This design was run with a modified .lib file in place of the original IHP SG13G2 PDK's. Gate delays, capacitances and power were changed (see the excerpt below), so these are not the results of the original IHP SG13G2. The PDK's .lef, .gds and wire RC files are unchanged.

### config.mk
export PLATFORM = ihp-sg13g2
export DESIGN_NAME = input_debounce_events
export DESIGN_NICKNAME = d
export VERILOG_FILES = /design/src/rtl/debounce_pkg.sv /design/src/rtl/debounce_channel.sv /design/src/rtl/input_debounce_events.sv
export SDC_FILE = /design/constraint.sdc
export NUM_CORES = 1
export LEC_CHECK = 0
export BUFFER_PORTS_ARGS = -buffer_cell sg13g2_buf_2
export CORE_UTILIZATION = 55
export DETAILED_ROUTE_END_ITERATION = 12
export LIB_FILES = /design/modified/sg13g2_stdcell_typ_1p20V_25C.lib
export PLACE_DENSITY = 0.8
export SYNTH_ARGS = -nofsm -noshare
export SYNTH_HDL_FRONTEND = slang
export SYNTH_SLANG_ARGS = --single-unit
### constraint.sdc
create_clock -name clk -period 1.5 [get_ports clk]
set_input_delay 0.375 -clock clk [delete_from_list [all_inputs] [get_ports clk]]
set_output_delay 0.375 -clock clk [all_outputs]
set_load 0.02 [all_outputs]
### src/rtl/debounce_pkg.sv
// Shared types and constants for the debounced input event path.
package debounce_pkg;

    localparam int unsigned DEBOUNCE_CYCLES_DEFAULT = 16;
    localparam int unsigned SYNC_STAGES_DEFAULT     = 2;
    localparam int unsigned MAX_CHAN_W              = 5;

    typedef struct packed {
        logic [MAX_CHAN_W-1:0] chan;
        logic                  level;
    } evt_t;

    function automatic int unsigned chan_width(input int unsigned n);
        return (n <= 1) ? 1 : $clog2(n);
    endfunction

endpackage

### src/rtl/debounce_channel.sv
// One input channel: pad synchronizer, stability counter, stable level and edge pulses.
module debounce_channel
    import debounce_pkg::*;
#(
    parameter int unsigned DEBOUNCE_CYCLES = DEBOUNCE_CYCLES_DEFAULT,
    parameter int unsigned SYNC_STAGES     = SYNC_STAGES_DEFAULT
) (
    input  logic clk,
    input  logic rst_n,
    input  logic i_btn,
    output logic o_level,
    output logic o_rise,
    output logic o_fall,
    output logic o_change,
    output logic o_new_level
);

    localparam int unsigned     CNT_W    = $clog2(DEBOUNCE_CYCLES);
    localparam logic [CNT_W-1:0] CNT_LAST = CNT_W'(DEBOUNCE_CYCLES - 1);

    logic [SYNC_STAGES-1:0] r_sync;
    logic [CNT_W-1:0]       r_cnt;
    logic                   r_stable;
    logic                   r_rise;
    logic                   r_fall;

    logic w_s;
    logic w_differs;
    logic w_accept;

    assign w_s       = r_sync[SYNC_STAGES-1];
    assign w_differs = (w_s != r_stable);
    assign w_accept  = w_differs && (r_cnt == CNT_LAST);

    always_ff @(posedge clk or negedge rst_n) begin
        if (!rst_n) begin
            r_sync   <= '0;
            r_cnt    <= '0;
            r_stable <= 1'b0;
            r_rise   <= 1'b0;
            r_fall   <= 1'b0;
        end else begin
            r_sync <= {r_sync[SYNC_STAGES-2:0], i_btn};
            r_rise <= w_accept && w_s;
            r_fall <= w_accept && !w_s;
            // Any sample matching the stable level restarts the count.
            if (!w_differs || w_accept) begin
                r_cnt <= '0;
            end else begin
                r_cnt <= r_cnt + 1'b1;
            end
            if (w_accept) begin
                r_stable <= w_s;
            end
        end
    end

    assign o_level     = r_stable;
    assign o_rise      = r_rise;
    assign o_fall      = r_fall;
    assign o_change    = w_accept;
    assign o_new_level = w_s;

endmodule

### src/rtl/input_debounce_events.sv
// Debounced pad inputs with a one-slot-per-channel event queue served lowest index first.
module input_debounce_events
    import debounce_pkg::*;
#(
    parameter int unsigned N_INPUTS        = 4,
    parameter int unsigned DEBOUNCE_CYCLES = DEBOUNCE_CYCLES_DEFAULT,
    parameter int unsigned SYNC_STAGES     = SYNC_STAGES_DEFAULT,
    localparam int unsigned CHAN_W         = chan_width(N_INPUTS)
) (
    input  logic                clk,
    input  logic                rst_n,
    input  logic [N_INPUTS-1:0] btn_in,
    output logic [N_INPUTS-1:0] level_out,
    output logic [N_INPUTS-1:0] rise_pulse,
    output logic [N_INPUTS-1:0] fall_pulse,
    output logic                evt_valid,
    input  logic                evt_ready,
    output logic [CHAN_W-1:0]   evt_chan,
    output logic                evt_level,
    output logic [N_INPUTS-1:0] overflow,
    input  logic                clr_overflow
);

    logic [N_INPUTS-1:0] r_pending;
    logic [N_INPUTS-1:0] r_plevel;
    logic [N_INPUTS-1:0] r_overflow;

    logic [N_INPUTS-1:0] w_change;
    logic [N_INPUTS-1:0] w_new_level;
    logic [N_INPUTS-1:0] w_pending_d;
    logic [N_INPUTS-1:0] w_plevel_d;
    logic [N_INPUTS-1:0] w_ovf_set;
    logic [N_INPUTS-1:0] w_overflow_d;
    logic [CHAN_W-1:0]   w_sel;
    logic                w_take;

    for (genvar g = 0; g < N_INPUTS; g++) begin : g_chan
        debounce_channel #(
            .DEBOUNCE_CYCLES (DEBOUNCE_CYCLES),
            .SYNC_STAGES     (SYNC_STAGES)
        ) u_chan (
            .clk         (clk),
            .rst_n       (rst_n),
            .i_btn       (btn_in[g]),
            .o_level     (level_out[g]),
            .o_rise      (rise_pulse[g]),
            .o_fall      (fall_pulse[g]),
            .o_change    (w_change[g]),
            .o_new_level (w_new_level[g])
        );
    end

    // Scan downwards so the lowest pending index wins.
    always_comb begin
        w_sel = '0;
        for (int i = N_INPUTS - 1; i >= 0; i--) begin
            if (r_pending[i]) begin
                w_sel = CHAN_W'(i);
            end
        end
    end

    assign evt_valid = |r_pending;
    assign evt_chan  = w_sel;
    assign evt_level = r_plevel[w_sel];
    assign w_take    = evt_valid && evt_ready;

    always_comb begin
        w_pending_d = r_pending;
        w_plevel_d  = r_plevel;
        w_ovf_set   = '0;
        for (int i = 0; i < N_INPUTS; i++) begin
            if (w_take && (w_sel == CHAN_W'(i))) begin
                w_pending_d[i] = 1'b0;
            end
            // A new change beats a same-cycle consume; only an unconsumed slot overflows.
            if (w_change[i]) begin
                w_pending_d[i] = 1'b1;
                w_plevel_d[i]  = w_new_level[i];
                w_ovf_set[i]   = r_pending[i] && !(w_take && (w_sel == CHAN_W'(i)));
            end
        end
    end

    assign w_overflow_d = clr_overflow ? '0 : (r_overflow | w_ovf_set);

    always_ff @(posedge clk or negedge rst_n) begin
        if (!rst_n) begin
            r_pending  <= '0;
            r_plevel   <= '0;
            r_overflow <= '0;
        end else begin
            r_pending  <= w_pending_d;
            r_plevel   <= w_plevel_d;
            r_overflow <= w_overflow_d;
        end
    end

    assign overflow = r_overflow;

endmodule

### ihp-sg13g2_excerpts/config.mk
# From ihp-sg13g2/config.mk (excerpt)
# A value set with ?= is a default, which the design's own settings replace.
export DONT_USE_CELLS += \
sg13g2_lgcp_1 \
sg13g2_sighold \
sg13g2_slgcp_1 \
sg13g2_dfrbp_2
export CORE_MARGIN ?= 17.5
export PLACE_DENSITY ?= 0.65
export MIN_ROUTING_LAYER    ?= Metal2
export MAX_ROUTING_LAYER    ?= Metal5
### ihp-sg13g2_excerpts/tech.lef
# From ihp-sg13g2/lef/sg13g2_tech.lef (excerpt)
LAYER Metal1
  TYPE ROUTING ;
  DIRECTION HORIZONTAL ;
  PITCH 0.42 ;
  WIDTH 0.16 ;
END Metal1
LAYER Metal2
  TYPE ROUTING ;
  DIRECTION VERTICAL ;
  PITCH 0.48 ;
  WIDTH 0.20 ;
END Metal2
LAYER Metal3
  TYPE ROUTING ;
  DIRECTION HORIZONTAL ;
  PITCH 0.42 ;
  WIDTH 0.20 ;
END Metal3
LAYER Metal4
  TYPE ROUTING ;
  DIRECTION VERTICAL ;
  PITCH 0.48 ;
  WIDTH 0.20 ;
END Metal4
LAYER Metal5
  TYPE ROUTING ;
  DIRECTION HORIZONTAL ;
  PITCH 0.42 ;
  WIDTH 0.20 ;
END Metal5
# From ihp-sg13g2/lef/sg13g2_stdcell.lef (excerpt)
SITE CoreSite
  CLASS CORE ;
  SIZE 0.48 BY 3.78 ;
END CoreSite
### ihp-sg13g2_excerpts/setRC.tcl
# From ihp-sg13g2/setRC.tcl (excerpt)
# Resistance in kohm and capacitance in pF, per um of wire. Final timing uses extracted values instead.
set_layer_rc -layer Metal2 -resistance 2.53519E-03 -capacitance 1.69121E-04
set_layer_rc -layer Metal3 -resistance 1.54329E-03 -capacitance 1.82832E-04
set_layer_rc -layer Metal4 -resistance 6.31424E-04 -capacitance 1.66454E-04
set_layer_rc -layer Metal5 -resistance 6.84051E-04 -capacitance 8.57431E-05
set_wire_rc -signal -resistance 2.07259E-03 -capacitance 1.73072E-04
set_wire_rc -clock -resistance 2.48603E-03 -capacitance 1.44812E-04
### ihp-sg13g2_excerpts/modified/cells.lib
/* modified .lib (not the original values) */
/* An excerpt, not the whole library; the values are the modified ones that the flow read. It holds,
   for a selection of cell families, the type with the most instances after synthesis of the first
   run. It also covers part of the worst setup path after layout of the first run. Delay tables are
   given for some arcs of that path, cut to the rows and columns near its slews and loads. The other
   tables are samples, cut to their first index points. Everything else is left out. */
/* /design/modified/sg13g2_stdcell_typ_1p20V_25C.lib (modified) */
library (sg13g2_stdcell_typ_1p20V_25C) {
  delay_model : table_lookup;
  capacitive_load_unit (1,pf);
  leakage_power_unit : "1pW";
  time_unit : "1ns";
  voltage_unit : "1V";
  nom_voltage : 1.2;
  power_lut_template (POWER_7x7ds1) {
    variable_1 : input_transition_time;
    variable_2 : total_output_net_capacitance;
  }
  lu_table_template (TIMING_DELAY_7x7ds1) {
    variable_1 : input_net_transition;
    variable_2 : total_output_net_capacitance;
  }
  power_lut_template (passive_POWER_7x1ds1) {
    variable_1 : input_transition_time;
  }
  cell (sg13g2_a21oi_1) {
    area : 9.072;
    cell_leakage_power : 177.439;
    pin (Y) {
      direction : "output";
      function : "!((A1*A2)+B1)";
      timing () {
        related_pin : "A1";
        timing_sense : negative_unate;
        timing_type : combinational;
        cell_rise (TIMING_DELAY_7x7ds1) {
          index_1 ("0.0186, 0.0966, 0.174");
          index_2 ("0.001, 0.0234");
          values ( \
            "0.0440956, 0.167981", \
            "0.0682889, 0.198492", \
            "0.0815324, 0.224145" \
          );
        }
      }
    }
    pin (A1) {
      direction : "input";
      capacitance : 0.00349615;
    }
    pin (A2) {
      direction : "input";
      capacitance : 0.00353741;
    }
    pin (B1) {
      direction : "input";
      capacitance : 0.00333882;
    }
  }
  cell (sg13g2_buf_1) {
    area : 7.2576;
    cell_leakage_power : 137.896;
    pin (X) {
      direction : "output";
      function : "A";
    }
    pin (A) {
      direction : "input";
      capacitance : 0.00224076;
    }
  }
  cell (sg13g2_buf_2) {
    area : 9.072;
    pin (X) {
      direction : "output";
      function : "A";
      timing () {
        related_pin : "A";
        timing_sense : positive_unate;
        timing_type : combinational;
        cell_fall (TIMING_DELAY_7x7ds1) {
          index_1 ("0.0186, 0.0966");
          index_2 ("0.001, 0.0468");
          values ( \
            "0.0531115, 0.106634", \
            "0.084676, 0.13933" \
          );
        }
      }
    }
    pin (A) {
      direction : "input";
      capacitance : 0.00259307;
    }
  }
  cell (sg13g2_dfrbpq_1) {
    area : 48.9888;
    cell_leakage_power : 1036.35;
    pin (Q) {
      direction : "output";
      function : "IQ";
      timing () {
        related_pin : "CLK";
        timing_sense : non_unate;
        timing_type : rising_edge;
        cell_fall (TIMING_DELAY_7x7ds1) {
          index_1 ("0.0186, 0.0966, 0.174");
          index_2 ("0.0234, 0.039");
          values ( \
            "0.215392, 0.251043", \
            "0.254259, 0.290051", \
            "0.28027, 0.316024" \
          );
        }
      }
    }
    pin (CLK) {
      direction : "input";
      capacitance : 0.00268659;
      internal_power () {
        rise_power (passive_POWER_7x1ds1) {
          index_1 ("0.0186, 0.0966, 0.174");
          values ( \
            "0.0190005, 0.0183361, 0.0183815" \
          );
        }
      }
    }
    pin (D) {
      direction : "input";
      capacitance : 0.00137703;
    }
    pin (RESET_B) {
      direction : "input";
      capacitance : 0.00493406;
    }
    ff (IQ,IQN) {
      clear : "RESET_B'";
      clocked_on : "CLK";
      next_state : "D";
    }
  }
  cell (sg13g2_inv_1) {
    area : 5.4432;
    cell_leakage_power : 89.4645;
    pin (Y) {
      direction : "output";
      function : "!(A)";
      timing () {
        related_pin : "A";
        timing_sense : negative_unate;
        timing_type : combinational;
        cell_rise (TIMING_DELAY_7x7ds1) {
          index_1 ("0.0186, 0.0966");
          index_2 ("0.001, 0.0234");
          values ( \
            "0.0230325, 0.0950845", \
            "0.0446134, 0.142664" \
          );
        }
      }
    }
    pin (A) {
      direction : "input";
      capacitance : 0.00289612;
    }
  }
  cell (sg13g2_nand2_1) {
    area : 7.2576;
    cell_leakage_power : 106.432;
    pin (Y) {
      direction : "output";
      function : "!(A*B)";
    }
    pin (A) {
      direction : "input";
      capacitance : 0.00303023;
    }
    pin (B) {
      direction : "input";
      capacitance : 0.00312703;
    }
  }
  cell (sg13g2_nand2b_1) {
    area : 9.072;
    pin (Y) {
      direction : "output";
      function : "!(!A_N*B)";
      timing () {
        related_pin : "A_N";
        timing_sense : positive_unate;
        timing_type : combinational;
        cell_fall (TIMING_DELAY_7x7ds1) {
          index_1 ("0.0186, 0.0966, 0.174, 0.3294");
          index_2 ("0.001, 0.0234, 0.039");
          values ( \
            "0.094602, 0.239616, 0.336375", \
            "0.143236, 0.289145, 0.386137", \
            "0.173408, 0.319767, 0.416762", \
            "0.215403, 0.363413, 0.46078" \
          );
        }
      }
    }
    pin (A_N) {
      direction : "input";
      capacitance : 0.00235429;
    }
    pin (B) {
      direction : "input";
      capacitance : 0.00317664;
    }
  }
  cell (sg13g2_nor2_1) {
    area : 7.2576;
    cell_leakage_power : 222.235;
    pin (Y) {
      direction : "output";
      function : "!(A+B)";
      timing () {
        related_pin : "A";
        timing_sense : negative_unate;
        timing_type : combinational;
        cell_rise (TIMING_DELAY_7x7ds1) {
          index_1 ("0.0186, 0.0966, 0.174");
          index_2 ("0.001, 0.0234, 0.039");
          values ( \
            "0.070053, 0.288771, 0.438702", \
            "0.10957, 0.340747, 0.491182", \
            "0.131042, 0.386097, 0.538451" \
          );
        }
      }
      internal_power () {
        related_pin : "B";
        rise_power (POWER_7x7ds1) {
          index_1 ("0.0186, 0.0966, 0.174");
          index_2 ("0.001, 0.0234, 0.039");
          values ( \
            "0.00261938, 0.0031093, 0.00311224", \
            "0.00252156, 0.00281228, 0.00285393", \
            "0.00270225, 0.00278635, 0.00280867" \
          );
        }
      }
    }
    pin (A) {
      direction : "input";
      capacitance : 0.00291905;
    }
    pin (B) {
      direction : "input";
      capacitance : 0.0028023;
    }
  }
  cell (sg13g2_o21ai_1) {
    area : 9.072;
    cell_leakage_power : 159.566;
    pin (Y) {
      direction : "output";
      function : "!((A1+A2)*B1)";
      timing () {
        related_pin : "A1";
        timing_sense : negative_unate;
        timing_type : combinational;
        cell_rise (TIMING_DELAY_7x7ds1) {
          index_1 ("0.0186, 0.0966");
          index_2 ("0.001, 0.0234, 0.039");
          values ( \
            "0.0641678, 0.214682, 0.317745", \
            "0.0915344, 0.245791, 0.349125" \
          );
        }
      }
      internal_power () {
        related_pin : "B1";
        rise_power (POWER_7x7ds1) {
          index_1 ("0.0186, 0.0966");
          index_2 ("0.001, 0.0234, 0.039");
          values ( \
            "0.00158805, 0.00206962, 0.00206247", \
            "0.00144423, 0.0018483, 0.00188484" \
          );
        }
      }
    }
    pin (A1) {
      direction : "input";
      capacitance : 0.00482132;
    }
    pin (A2) {
      direction : "input";
      capacitance : 0.00477706;
    }
    pin (B1) {
      direction : "input";
      capacitance : 0.00458977;
    }
  }
  cell (sg13g2_or2_1) {
    area : 9.072;
    cell_leakage_power : 196.47;
    pin (X) {
      direction : "output";
      function : "(A+B)";
    }
    pin (A) {
      direction : "input";
      capacitance : 0.00338219;
    }
    pin (B) {
      direction : "input";
      capacitance : 0.00314705;
    }
  }
  cell (sg13g2_or2_2) {
    area : 10.8864;
    pin (X) {
      direction : "output";
      function : "(A+B)";
      timing () {
        related_pin : "A";
        timing_sense : positive_unate;
        timing_type : combinational;
        cell_fall (TIMING_DELAY_7x7ds1) {
          index_1 ("0.0966, 0.174");
          index_2 ("0.001, 0.0468, 0.078");
          values ( \
            "0.257082, 0.391333, 0.455813", \
            "0.297349, 0.433434, 0.498159" \
          );
        }
      }
    }
    pin (A) {
      direction : "input";
      capacitance : 0.00336484;
    }
    pin (B) {
      direction : "input";
      capacitance : 0.00312857;
    }
  }
  cell (sg13g2_xnor2_1) {
    area : 14.5152;
    cell_leakage_power : 391.482;
    pin (Y) {
      direction : "output";
      function : "!(A^B)";
      timing () {
        related_pin : "A";
        timing_sense : non_unate;
        timing_type : combinational;
        cell_rise (TIMING_DELAY_7x7ds1) {
          index_1 ("0.0186, 0.0966, 0.174");
          index_2 ("0.001, 0.0234, 0.039");
          values ( \
            "0.0658193, 0.225562, 0.33438", \
            "0.0991447, 0.264485, 0.373744", \
            "0.119847, 0.298104, 0.408306" \
          );
        }
      }
    }
    pin (A) {
      direction : "input";
      capacitance : 0.00624019;
    }
    pin (B) {
      direction : "input";
      capacitance : 0.00564802;
    }
  }
}
The following results are with the modified .lib, not the original.
; ---- Word level (Yosys, flattened, before mapping)
; Cells that the tools add are included.
[classes]
add_sub_neg = 4
n_lt_le_gt_ge = 1
multipliers = 0
n_reduce_logical = 43
bitwise_logic = 1
n_div = 0
shift = 0
eq_ne = 11
mux = 23
[ops]
columns = op, count
row1 = $logic_and A1 B1 Y1, 21
row2 = $mux W4, 5
row3 = $add A4 B1 Y4 const B, 4
row4 = $eq A4 B4 Y1 const B, 4
row5 = $mux W1, 13
row6 = $logic_not A1 Y1, 12
row7 = $mux W2, 4
row8 = $reduce_bool A2 Y1, 4
row9 = $eq A2 B2 Y1 const B, 2
row10 = $logic_or A1 B1 Y1, 4
row11 = $ne A1 B1 Y1, 4
row12 = $or A4 B4 Y4, 1
row13 = $reduce_or A4 Y1, 1
row14 = $lt A2 B3 Y1 const B, 1
row15 = $bmux W1 S2, 1
row16 = $eq A2 B1 Y1 const B, 1
row17 = $logic_not A2 Y1, 1
[totals]
rom_bits = 0
ram_bits = 0
n_memories = 0
regBits = 44
latch_bits = 0
in_bits = 8

; ---- Longest topological paths before layout
; Gate-level depths: netlist of the first run.
[logic_depth]
depth_word = 11
depth_mapped = 4

; ---- Modules after synthesis
; Synthesis of the first run repeated with hierarchy kept, for this count alone.
[unflattened]
hier_cells = 158
hier_area_um2 = 3403.8
[modules_own_cells]
columns = mod, seq_area_each_um2, instances, cells_per_inst, area_per_inst_um2
row1 = debounce_channel at g_chan[1].u_chan ..., 440.9, 3, 27, 607.8
row2 = input_debounce_events, 587.9, 1, 50, 976.1
row3 = debounce_channel at g_chan[0].u_chan, 440.9, 1, 27, 604.2

; ---- Least setup slack after synthesis of the first run
; OpenSTA, ideal clock, no wires.
[synth_timing]
path_type = register to register
from = register g_chan[1].u_chan.r_cnt[0]
to = register r_overflow[1] (netlist: overflow[1])
n_path_buf = 0
t_required_ns = 1.374
path_stages_with_launch = 4
path_slack_ns = 0.254
arrival_time_ns = 1.119
path_cell_list = dfrbpq_1 nand4_1 or4_1 a21oi_1
[synth_between]
elab_chain_cells = 5
[synth_rtl]
columns = item, line
row1 = from (decl), debounce_channel.sv:22  ; logic [CNT_W-1:0] r_cnt;
row2 = from (signal assigned), debounce_channel.sv:50  ; r_cnt <= r_cnt + 1'b1;
row3 = $eq A4 B4 Y1, debounce_channel.sv:33  ; assign w_accept = w_differs && (r_cnt == CNT_LAST);
row4 = $logic_and A1 B1 Y1, debounce_channel.sv:33
row5 = $mux W1, input_debounce_events.sv:77  ; if (w_change[i]) begin
row6 = $or A4 B4 Y4, input_debounce_events.sv:85  ; assign w_overflow_d = clr_overflow ? '0 : (r_overflow | w_ovf_set);
row7 = $mux W4, input_debounce_events.sv:85
row8 = named net w_overflow_d[1], input_debounce_events.sv:33  ; logic [N_INPUTS-1:0] w_overflow_d;
row9 = to (signal assigned), input_debounce_events.sv:95  ; r_overflow <= w_overflow_d;
row10 = to (decl), input_debounce_events.sv:26  ; logic [N_INPUTS-1:0] r_overflow;
; The timed path passes the listed nets, and every way through them passes these cells.
; A chain may end at the register's enable or synchronous reset.

; ---- Worst setup path in the final report of the first run
[layout_timing]
from = register r_pending[0]
to = output port evt_valid
[layout_between]
elab_chain_cells = 1
[layout_rtl]
columns = item, line
row1 = from (decl), input_debounce_events.sv:24  ; logic [N_INPUTS-1:0] r_pending;
row2 = from (signal assigned), input_debounce_events.sv:93  ; r_pending <= w_pending_d;
row3 = $reduce_or A4 Y1, input_debounce_events.sv:63  ; assign evt_valid = |r_pending;
row4 = to (decl), input_debounce_events.sv:16  ; output logic evt_valid,
; Every way passes these cells.

; ---- The excerpt's cells in the synthesized netlist of the first run
[synth_cells_by_type]
columns = lib_cell, count, area_um2
row1 = dfrbpq_1, 44, 2155.5
row2 = nor2_1, 18, 130.6
row3 = o21ai_1, 14, 127.0
row4 = buf_1, 13, 94.3
row5 = inv_1, 11, 59.9
row6 = nand2_1, 10, 72.6
row7 = nand2b_1, 9, 81.6
row8 = xnor2_1, 8, 116.1
row9 = a21oi_1, 3, 27.2
row10 = or2_1, 3, 27.2
row11 = other types (9), 32, 357.4
row12 = all cells, 165, 3249.6

; ---- Slew, load and delay along the final worst setup path of the first run
; Loads are pin plus wire capacitance. Wire resistance can move a delay away from a plain table lookup.
[layout_path_start]
path_type = register to output
launch_clock_arrival_ns = 0.1821
[layout_arcs]
columns = lib_cell, pins, edges, wire_delay_in_ns, input_transition_ns, fanout, load_cap_pF, cell_delay_ns, t_out_ns
row1 = dfrbpq_1, CLK to Q, rise to fall, 0.0000, 0.0368, 7, 0.0303, 0.2402, 0.4224
row2 = or2_2, A to X, fall to fall, 0.0002, 0.1014, 5, 0.0241, 0.3272, 0.7497
row3 = nand2b_1, A_N to Y, fall to fall, 0.0004, 0.1082, 1, 0.0038, 0.1660, 0.9160
row4 = buf_2, A to X, fall to fall, 0.0000, 0.0861, 1, 0.0225, 0.1058, 1.0219
[layout_path_end]
arrival_time_ns = 1.0222
t_required_ns = 1.1250
path_slack_ns = 0.1028

The following results are with the modified .lib, not the original.
==> impl_metrics.json, run 1 <==
{
  "synth_simple_gate_area_share_pct": 16.58,
  "max_stage_delay_ps": 330,
  "yosys-top-cells-count": "dfrbpq_1, nor2_1, o21ai_1",
  "outcome": "finished, final reports clean",
  "hp-class": "reg -> reg",
  "drt_first_pass_iters": 4,
  "path_clk_slew_ps": 40,
  "metal2_length_um": 2568,
  "swShare_pct": 8.660,
  "gp_congestion": 0.4734,
  "ios": 28,
  "fmax_mhz": 715.7,
  "synth_compound_area_share_pct": 5.193,
  "fin_tns_setup_ps": 0,
  "grt_usage_pct": 5.658,
  "critPathKind": "reg -> out",
  "port-buffer-count": 27,
  "coreArea_mm2": 0.005481,
  "rsz0062_at_grt": "no",
  "synthCells": 165,
  "clkPwrFrac_pct": 16.7,
  "finalSetupViolCount": 0,
  "die_area_mm2": 0.01251,
  "r2r_cells": 3,
  "relSlewSlack_pct": 88.05,
  "worstMarginPinSlew_ps": 299.6,
  "maxCapViolations": 0,
  "synthXorXnorAreaFrac_pct": 7.147,
  "hp-start": "g_chan[3].u_chan.r_sync[0]",
  "cts_tree": "built",
  "ys_types": 19,
  "critPathLaunchType": "flip-flop",
  "ant_nets": 0,
  "cts_hold_buf": 0,
  "comb_power_share_pct": 2.1,
  "post_drt_wl_per_cell_um": 22.05,
  "fanout_violations": 0,
  "overflow": 0,
  "syn_to_final_growth_pct": 13.01,
  "pre_cts_slack_ps": 248.3,
  "crit_chain": "or2_2 > nand2b_1 > buf_2",
  "syn_area_mm2": 0.003250,
  "yosys_warnings": 1,
  "nNetsFinal": 214,
  "reg2reg_from": "g_chan[0].u_chan.o_level",
  "yosysSeqAreaShare_pct": 66.33,
  "r2r-end": "overflow[0]",
  "finalInstanceArea_mm2": 0.003672,
  "drt_wl_total_um": 4587,
  "layout_setup_ws_ps": 102.8,
  "clock_skew_ps": 1.744,
  "ir_worst_vdd_mv": 4.919,
  "syn_nets": 173,
  "cts_sinks": 44,
  "clock_latency_ps": 180,
  "dieWidth_um": 111.9,
  "drive_above_1_share_pct": 18.27,
  "wl_metal4_um": 55,
  "grt_pass1_vias": 1221,
  "numCtsBuffers": 9,
  "hold_viol_final": 0,
  "critical_path.endpoint_type": "output port",
  "cpMaxStageDelayCell": "or2_2",
  "diodes": 0,
  "period_needed_ps": 1397,
  "yosysMostFrequentCell": "dfrbpq_1",
  "ys.flop_type": "dfrbpq_1",
  "rows": 19,
  "clk_path_buf_depth": 2,
  "fillers": 250,
  "root_buffer": "buf_4",
  "initial_utilization_pct": 59.29,
  "ys_ff_latch": 44,
  "drt-initial-drc-count": 73,
  "fin_hold_ws_ps": 200.0,
  "yosysTopAreaCellShare_pct": 66.33,
  "hold_depth": 0,
  "whs_endpoint": "g_chan[3].u_chan.r_sync[1]",
  "grt_max_degree": 9,
  "drv_slew": 0,
  "antenna_found_initial": 0,
  "yosys-top-cells-area": "dfrbpq_1, nor2_1, o21ai_1",
  "seqPwrFrac_pct": 81.2,
  "p_leak_uw": 0.3221,
  "placed_cell_area_mm2": 0.003495,
  "route.metal3.wl_um": 1963,
  "p_sw_uw": 299.1,
  "via_per_inst": 5.769,
  "synth.area.mux_share_pct": 0,
  "synth_area_per_cell_um2": 19.69,
  "cp.arrival_ps": 1020,
  "internal-power_uw": 3155,
  "grt_pass1_wl_um": 7711,
  "taps": 0,
  "die_h_um": 111.9,
  "r2r_slack_ps": 350,
  "critPathMaxFanout": 7,
  "dp_hpwl_um": 3488,
  "synth_comb_area_leader": "simple AND/OR/NAND/NOR gates",
  "drc": 0,
  "h-tree-depth": 3,
  "vias": 1200,
  "synth_top_cell_by_area": "dfrbpq_1",
  "pwr_density_cell_mw_per_mm2": 940.6,
  "required_ps": 1120,
  "fin_crit_sh_pct": 93.15
}
## metrics by stage
stage                     utilization [%]  cells  power, uW
after floorplan                         -    165       2866
after global placement              63.75    192       2899
after detailed placement            63.75    192       2905
after CTS                           66.53    205       3470
after global routing                67.00    208       3527
final                               67.00    208       3454
## flip-flops by register name, summed over array words and instances, names as in the netlist
name	cells
g_chan.u_chan.o_rise	4
g_chan.u_chan.o_level	3
g_chan.u_chan.r_cnt	16
g_chan.u_chan.o_fall	4
g_chan.u_chan.r_sync	8
r_plevel	1
overflow	4
r_pending	4
## metal layers
metal | track usage, % | share of wire, % | vias to the layer above
Metal1 | - | - | 651
Metal5 | 0 | 0 | -
Metal4 | 0 | 1.2 | 0
Metal3 | 8.725 | 43 | 15
Metal2 | 14.64 | 56 | 534
## critical path, delay by kind of cell, from the launching register on
| family | cells | cell delay [ps] |
|---|---|---|
| buffers and inverters | 1 | 110 |
| DFF | 1 | 240 |
| and+or+nand+nor | 2 | 500 |
## logic make-up (layout without fill, tap and decap cells)
family | Yosys count | after routing
AOI/OAI and AO/OA | 18 | 18
xor gates and xnor gates | 16 | 16
buffers and inverters | 24 | 67
DFF | 44 | 44
and+or+nand+nor | 63 | 63
## cell type report
cell class	instances	area (um^2)	area share (%)
inverter	11	59.88	1.630
multi-input combinational	97	941.7	25.64
timing repair buffer	43	361.1	9.832
clock inverter	4	21.77	0.5929
clock buffer	9	130.6	3.557
sequential	44	2157	58.74
## cells in the final DEF, fill, tap and decap left out
master and count:
nor2_1 18, nor2b_1 3, xnor2_1 8, buf_2 27, dfrbpq_1 43, buf_4 9
o21ai_1 14, xor2_1 8, nand2_1 10, inv_1 15, nand2b_1 9, nand3_1 4
or2_1 2, or4_1 1, a21oi_1 3, buf_1 16, dfrbpq_2 1, or2_2 1
nand3b_1 1, nor3_1 9, a221oi_1 1, nor4_1 1, nand4_1 4
## worst max-delay path by stage
stage	cells after the start	slack, ps	endpoint	startpoint
finish	3	100	evt_valid	r_pending[0]
global placement	3	270	evt_valid	r_pending[0]
floorplan	3	250	overflow[1]	g_chan[1].u_chan.r_cnt[0]
detailed placement	3	250	evt_valid	r_pending[1]
global route	4	8	evt_level	r_pending[3]
CTS	3	40	evt_valid	r_pending[0]
## power by group through the flow
| stage | clock [uW] | sequential (uW) | combinational [uW] |
|---|---|---|---|
| CTS | 594 | 2800 | 71.9 |
| floorplan | 0 | 2830 | 35.5 |
| global route | 642 | 2810 | 78.8 |
| detailed placement | 0 | 2830 | 71.4 |
| finish | 577 | 2810 | 71.3 |
| global placement | 0 | 2830 | 67.7 |
## what timing repair did
action | CTS | global route
endpoints found under the setup margin | 0 | 3
setup buffers | 0 | 3
resized for setup | 0 | 2
Power figures use the tool's default switching activity.
==> run 2, diff against run 1 <==
--- a/config.mk
+++ b/config.mk
@@ -9,7 +9,8 @@
 export CORE_UTILIZATION = 55
 export DETAILED_ROUTE_END_ITERATION = 12
 export LIB_FILES = /design/modified/sg13g2_stdcell_typ_1p20V_25C.lib
-export PLACE_DENSITY = 0.8
+export PLACE_DENSITY = 0.91
 export SYNTH_ARGS = -nofsm -noshare
 export SYNTH_HDL_FRONTEND = slang
+export SYNTH_HIERARCHICAL = 1
 export SYNTH_SLANG_ARGS = --single-unit
The following results are with the modified .lib, not the original.
==> run 2 against run 1 <==
  * The run now ends with setup timing unresolved
  * Register-to-register slack lost 180 ps
  * Worst hold slack got worse by 0.51 ps
  * Worst setup slack worse by 110 ps
  * Routed wire length increased by 17%
  * Fmax is 7.0% lower
  * First-iteration DRC count rose by 29%
  * Design area increased by 8.2%
  * Count of clock-buffer cells in the layout grew 6
  * Die area increased by 3.3%
  * Total power is 9.3% higher
  * Core utilization rose by 0.15 points
  * Clock skew is 2.2 ps higher
==> impl_metrics.json, run 2 <==
{
  "place_inst": 198,
  "syn_to_final_growth_pct": 16.68,
  "overflow": 0,
  "finalInstanceArea_mm2": 0.003972,
  "syn_nets": 166,
  "final_cell_mix": "dfrbpq_1, buf_2, buf_1",
  "yosysMostFrequentCell": "dfrbpq_1",
  "clock_skew_ps": 3.920,
  "final_common_cell": "dfrbpq_1",
  "clock_latency_ps": 190,
  "port-buffer-count": 27,
  "ios": 28,
  "reg_top3": "g_chan.u_chan/r_cnt x16, g_chan.u_chan/r_sync x8",
  "critPathKind": "reg -> out",
  "p_leak_uw": 0.3503,
  "syn_area_mm2": 0.003404,
  "cp.arrival_ps": 1130,
  "gp_congestion": 0.4745,
  "hold_viol_final": 0,
  "regMostFlops": "g_chan.u_chan/r_cnt",
  "grtUsagemetal2_pct": 16.35,
  "hold_depth": 0,
  "h-tree-depth": 3,
  "grt_pass1_vias": 1293,
  "fin_cells": 220,
  "clk_path_buf_depth": 2,
  "grt_pass1_wl_um": 8596,
  "nNetsFinal": 224,
  "drc": 0,
  "path_clk_slew_ps": 40,
  "violations": "setup timing",
  "root_buffer": "buf_4",
  "rsz0062_at_grt": "yes",
  "yosys-top-cells-area": "dfrbpq_1, nor2_1, xnor2_1",
  "via_per_inst": 5.955,
  "numCtsBuffers": 9,
  "rows": 20,
  "critPathMaxFanout": 4,
  "maxCapViolations": 0,
  "relSlewSlack_pct": 87.02,
  "initial_utilization_pct": 57.55,
  "outcome": "complete, but fails checks",
  "drt_wl_total_um": 5385,
  "die_h_um": 113.7,
  "max_stage_delay_ps": 230,
  "vias": 1310,
  "yosysSeqAreaShare_pct": 69.08,
  "synth_top_cell_by_area": "dfrbpq_1",
  "critPathLaunchType": "flip-flop",
  "critical_path.endpoint_type": "output port",
  "cpMaxStageDelayCell": "nor3_2",
  "ys_types": 20,
  "yosys-top-cells-count": "dfrbpq_1, nor2_1, inv_1",
  "worstMarginPinSlew_ps": 325.4,
  "drt-initial-drc-count": 94,
  "ant_nets": 0,
  "placed_cell_area_mm2": 0.003747,
  "pwr_density_cell_mw_per_mm2": 950.7,
  "coreArea_mm2": 0.005915,
  "metal3_usage_pct": 9.392,
  "diodes": 0,
  "crit_chain": "buf_1 > nor3_2 > nand3_1 > nand4_1 > buf_2",
  "taps": 0,
  "drive_above_1_share_pct": 18.64,
  "r2r_cells": 4,
  "layout_setup_ws_ps": -2.971,
  "post_drt_wl_per_cell_um": 24.48,
  "cts_sinks": 48,
  "antenna_found_initial": 0,
  "yosysTopAreaCellShare_pct": 69.08,
  "hp-class": "reg -> reg",
  "ys.flop_type": "dfrbpq_1",
  "die_area_mm2": 0.01292,
  "grt_usage_pct": 6.229,
  "fanout_violations": 0,
  "synth_area_per_cell_um2": 21.54,
  "ys_ff_latch": 48,
  "dieWidth_um": 113.7,
  "dp_hpwl_um": 4040,
  "synthCells": 158,
  "grt_max_degree": 9,
  "grt.busiest_layer": "Metal2",
  "drv_slew": 0,
  "largest_register_ffs": 16,
  "ir_worst_vdd_mv": 4.351,
  "yosys_warnings": 7,
  "period_needed_ps": 1503,
  "required_ps": 1120,
  "cts_hold_buf": 0,
  "cts_tree": "built",
  "fmax_mhz": 665.3,
  "finalSetupViolCount": 1,
  "drt_first_pass_iters": 4,
  "use_metal4_pct": 0,
  "fin_crit_sh_pct": 100.2
}
## run 2: cell types whose count changed after synthesis, sizes merged, moves of 3 or more
cell and change:
buf -13, a21oi +4, o21ai -8, nand3 +3, mux2 +4, a21o +3, nor2 +6, nand2b -6
dfrbpq +4
## run 2: what timing repair did
| action | 4_1_cts | 5_1_grt |
|---|---|---|
| setup endpoints to repair | 1 | 1 |
| pin swaps | 1 | 2 |
| setup buffers | 4 | 3 |
| gates resized for setup | 0 | 0 |
## run 2: stage by stage
| step | hold WS, ps | util [%] | TNS [ps] | worst slack, ps | total power [uW] |
|---|---|---|---|---|---|
| 5_1_grt | 205.0 | 67.15 | -121.9 | -121.9 | 3840 |
| 3_3_place_gp | 189.2 | 63.34 | 0 | 187.2 | 3148 |
| 4_1_cts | 200.8 | 66.78 | 0 | 0.1288 | 3789 |
| 3_5_place_dp | 189.8 | 63.34 | 0 | 148.4 | 3155 |
| 6_report | 199.5 | 67.15 | -2.971 | -2.971 | 3776 |
| 2_1_floorplan | 189.1 | - | 0 | 8.087 | 3114 |
## run 2: metal layers
metal,routed length (um),part of all wire (%)
Metal5,0,0
Metal4,151,2.8
Metal3,2255,42
Metal2,2978,55
## run 2: power by group
| group | switching [uW] | internal (uW) |
|---|---|---|
| clock network | 261 | 391 |
| registers | 24.6 | 3030 |
| logic | 37.3 | 31.9 |
## run 2: cells by family after synthesis
kind of cell | after synthesis | share of synthesized area (%)
AO/OA/AOI/OAI | 16 | 4.584
XOR/XNOR | 15 | 6.397
buffers and inverters | 11 | 1.759
flip-flops | 48 | 69.08
multiplexers | 4 | 2.132
AND/OR/NAND/NOR | 64 | 16.04
## run 2: final timing paths
| kind | startpoint | to | slack [ps] |
|---|---|---|---|
| worst min-delay path | g_chan[0].u_chan/r_sync[0] | g_chan[0].u_chan/r_sync[1] | 200 |
| min in group asynchronous | rst_n | r_pending[2] | 530 |
| worst min register to register | g_chan[0].u_chan/r_sync[0] | g_chan[0].u_chan/r_sync[1] | 200 |
| max in group asynchronous | rst_n | g_chan[3].u_chan/o_rise | 730 |
| worst max register to register | g_chan[1].u_chan/o_level | overflow[1] | 170 |
| worst max-delay path | r_pending[0] | evt_level | -3 |
## run 2: cell type report
cell class / instances / area (um^2)
inverters: 11 / 59.88
multi-input cells: 99 / 992.5
repair buffers: 47 / 390.1
fillers: 274 / 1943
flip-flops and latches: 48 / 2355
clock buffers: 15 / 174.2
## run 2: worst max-delay path, delay by kind of cell, from the launching register on
kind | cells | cell delay (ps)
buffers and inverters | 2 | 200
flip-flops | 1 | 210
AND/OR/NAND/NOR | 3 | 530
==> run 3, diff against run 2 <==
--- a/config.mk
+++ b/config.mk
@@ -6,10 +6,11 @@
 export NUM_CORES = 1
 export LEC_CHECK = 0
 export BUFFER_PORTS_ARGS = -buffer_cell sg13g2_buf_2
-export CORE_UTILIZATION = 55
+export CORE_UTILIZATION = 35
 export DETAILED_ROUTE_END_ITERATION = 12
+export HOLD_SLACK_MARGIN = 0.1
 export LIB_FILES = /design/modified/sg13g2_stdcell_typ_1p20V_25C.lib
-export PLACE_DENSITY = 0.91
+export PLACE_DENSITY = 0.65
 export SYNTH_ARGS = -nofsm -noshare
 export SYNTH_HDL_FRONTEND = slang
 export SYNTH_HIERARCHICAL = 1
The following results are with the modified .lib, not the original.
==> run 3 against run 2 <==
  * The flow now finishes without violations
  * Clock skew is 1.1 ps higher
  * Via count is 7.5% lower
  * Worst hold slack better by 0.55 ps
  * Clock power is 1% higher
  * Die area is 38% higher
  * Routed wire length is 12% lower
  * Global-route usage is 2.2 points lower
  * Non-clock buffer count is 1 higher
  * Critical path type unchanged
  * Critical endpoint unchanged
==> impl_metrics.json, run 3 (synthesis results as in run 2) <==
{
  "fanout_violations": 0,
  "fin_util_pct": 43.14,
  "port-buffer-count": 27,
  "critPathTopFamily": "simple AND/OR/NAND/NOR gates",
  "required_ps": 1120,
  "relSlewSlack_pct": 88.25,
  "drt_wl_total_um": 4717,
  "p_sw_uw": 324.9,
  "place_inst": 200,
  "nNetsFinal": 225,
  "finalInstanceArea_mm2": 0.003992,
  "drive_above_1_share_pct": 20.36,
  "dp_hpwl_um": 3443,
  "cts_tree": "built",
  "fmax_mhz": 679.2,
  "reg2reg_from": "g_chan[1].u_chan/r_cnt[0]",
  "finalSetupViolCount": 0,
  "fin_cells": 221,
  "hp-start": "g_chan[0].u_chan/r_sync[0]",
  "pwr_density_cell_mw_per_mm2": 947.0,
  "outcome": "finished, final reports clean",
  "critPathLaunchType": "flip-flop",
  "rows": 25,
  "fin_crit_sh_pct": 98.15,
  "h-tree-depth": 3,
  "cpMaxStageDelayCell": "nor2b_2",
  "cts_sinks": 48,
  "antenna_found_initial": 0,
  "hold_viol_final": 0,
  "grt_usage_pct": 4.073,
  "fillers": 557,
  "taps": 0,
  "drc": 0,
  "grt_pass1_vias": 1292,
  "placed_cell_area_mm2": 0.003770,
  "clk_path_buf_depth": 2,
  "overflow": 0,
  "dieWidth_um": 133.6,
  "critPathMaxFanout": 2,
  "internal-power_uw": 3454,
  "fin_hold_ws_ps": 200.1,
  "cts_hold_buf": 0,
  "die_h_um": 133.6,
  "gp_congestion": 0.4998,
  "syn_to_final_growth_pct": 17.27,
  "final_cell_mix": "dfrbpq_1, buf_2, nor2_1, buf_1, inv_1",
  "critPathLaunch": "r_pending[1]",
  "layout.area.seq_mm2": 0.002355,
  "multiInputGateArea_um2": 992.5,
  "rsz0062_at_grt": "yes",
  "max_stage_delay_ps": 210,
  "drt-initial-drc-count": 59,
  "swShare_pct": 8.595,
  "clock_latency_ps": 200,
  "cp.arrival_ps": 1100,
  "largest_register_ffs": 16,
  "drt_first_pass_iters": 4,
  "root_buffer": "buf_4",
  "ir_worst_vdd_mv": 5.119,
  "p_leak_uw": 0.8937,
  "period_needed_ps": 1472,
  "post_drt_wl_per_cell_um": 21.34,
  "grt_pass1_wl_um": 7711,
  "hp-class": "reg -> reg",
  "clkPwrFrac_pct": 17.5,
  "via_per_inst": 5.484,
  "worstMarginPinSlew_ps": 294.5,
  "critPathKind": "reg -> out",
  "initial_utilization_pct": 36.78,
  "clock_skew_ps": 5.070,
  "critical_path.endpoint_type": "output port",
  "grt_max_degree": 9,
  "final_common_cell": "dfrbpq_1",
  "die_area_mm2": 0.01785,
  "coreArea_mm2": 0.009253,
  "numCtsBuffers": 9,
  "crit_chain": "nor2_2 > nor2b_2 > a21o_1 > nand4_1 > buf_2",
  "comb_power_share_pct": 1.8,
  "fin_tns_setup_ps": 0,
  "reg_top3": "g_chan.u_chan/r_cnt x16, g_chan.u_chan/r_sync x8",
  "vias": 1212,
  "maxCapViolations": 0,
  "regMostFlops": "g_chan.u_chan/r_cnt",
  "path_clk_slew_ps": 40,
  "drv_slew": 0,
  "ant_nets": 0,
  "crit_buf_inv": 1,
  "ios": 28,
  "seqPwrFrac_pct": 80.8,
  "diodes": 0
}
run 3: cell types whose count changed in the layout (fill, tap and decap cells not counted):
| cell | change |
|---|---|
| buf_4 | +1 |
| buf_1 | -3 |
| buf_2 | +3 |
run 3: path summary, 6_finish.rpt:
kind	to	slack (ps)	cells after the start
setup / recovery	evt_level	30	5
hold / removal	g_chan[0].u_chan/r_sync[1]	200	0
setup reg to reg	overflow[1]	310	5
hold reg to reg	g_chan[0].u_chan/r_sync[1]	200	0
max in group asynchronous	g_chan[1].u_chan/r_cnt[0]	730	3
min in group asynchronous	g_chan[2].u_chan/r_sync[0]	400	1
run 3: final cells by class:
cell class | instances | share of cell area, %
sequential | 48 | 59.00
timing repair buffer | 48 | 10.27
inverter | 11 | 1.500
multi-input combinational | 99 | 24.86
clock buffer | 15 | 4.364
run 3: stage by stage:
step | worst slack (ps) | total power [uW]
6_report | 27.75 | 3780
5_1_grt | -85.04 | 3863
4_1_cts | -16.64 | 3804
3_5_place_dp | 69.14 | 3153
3_3_place_gp | 113.5 | 3152
2_1_floorplan | 8.087 | 3114
run 3: routing by layer:
layer	global-route usage, %	wire length (um)	share of wire, %	vias up
Metal1	-	-	-	693
Metal2	9.808	2401	51	517
Metal3	6.816	2305	49	2
Metal4	0	10	0.21	0
Metal5	0	0	0	-
run 3: what timing repair did:
item	4_1_cts	5_1_grt
hold endpoints to repair	0	0
gates resized for setup	1	0
endpoints found under the setup margin	1	1
pin swaps	4	0
setup buffers	5	1
run 3: power by group through the flow:
| stage | logic (uW) | registers, uW | clock network [uW] |
|---|---|---|---|
| floorplan | 31.5 | 3080 | 0 |
| global placement | 66.8 | 3090 | 0 |
| detailed placement | 67.4 | 3090 | 0 |
| CTS | 68.0 | 3050 | 685 |
| global route | 75.2 | 3050 | 737 |
| finish | 67.1 | 3050 | 660 |
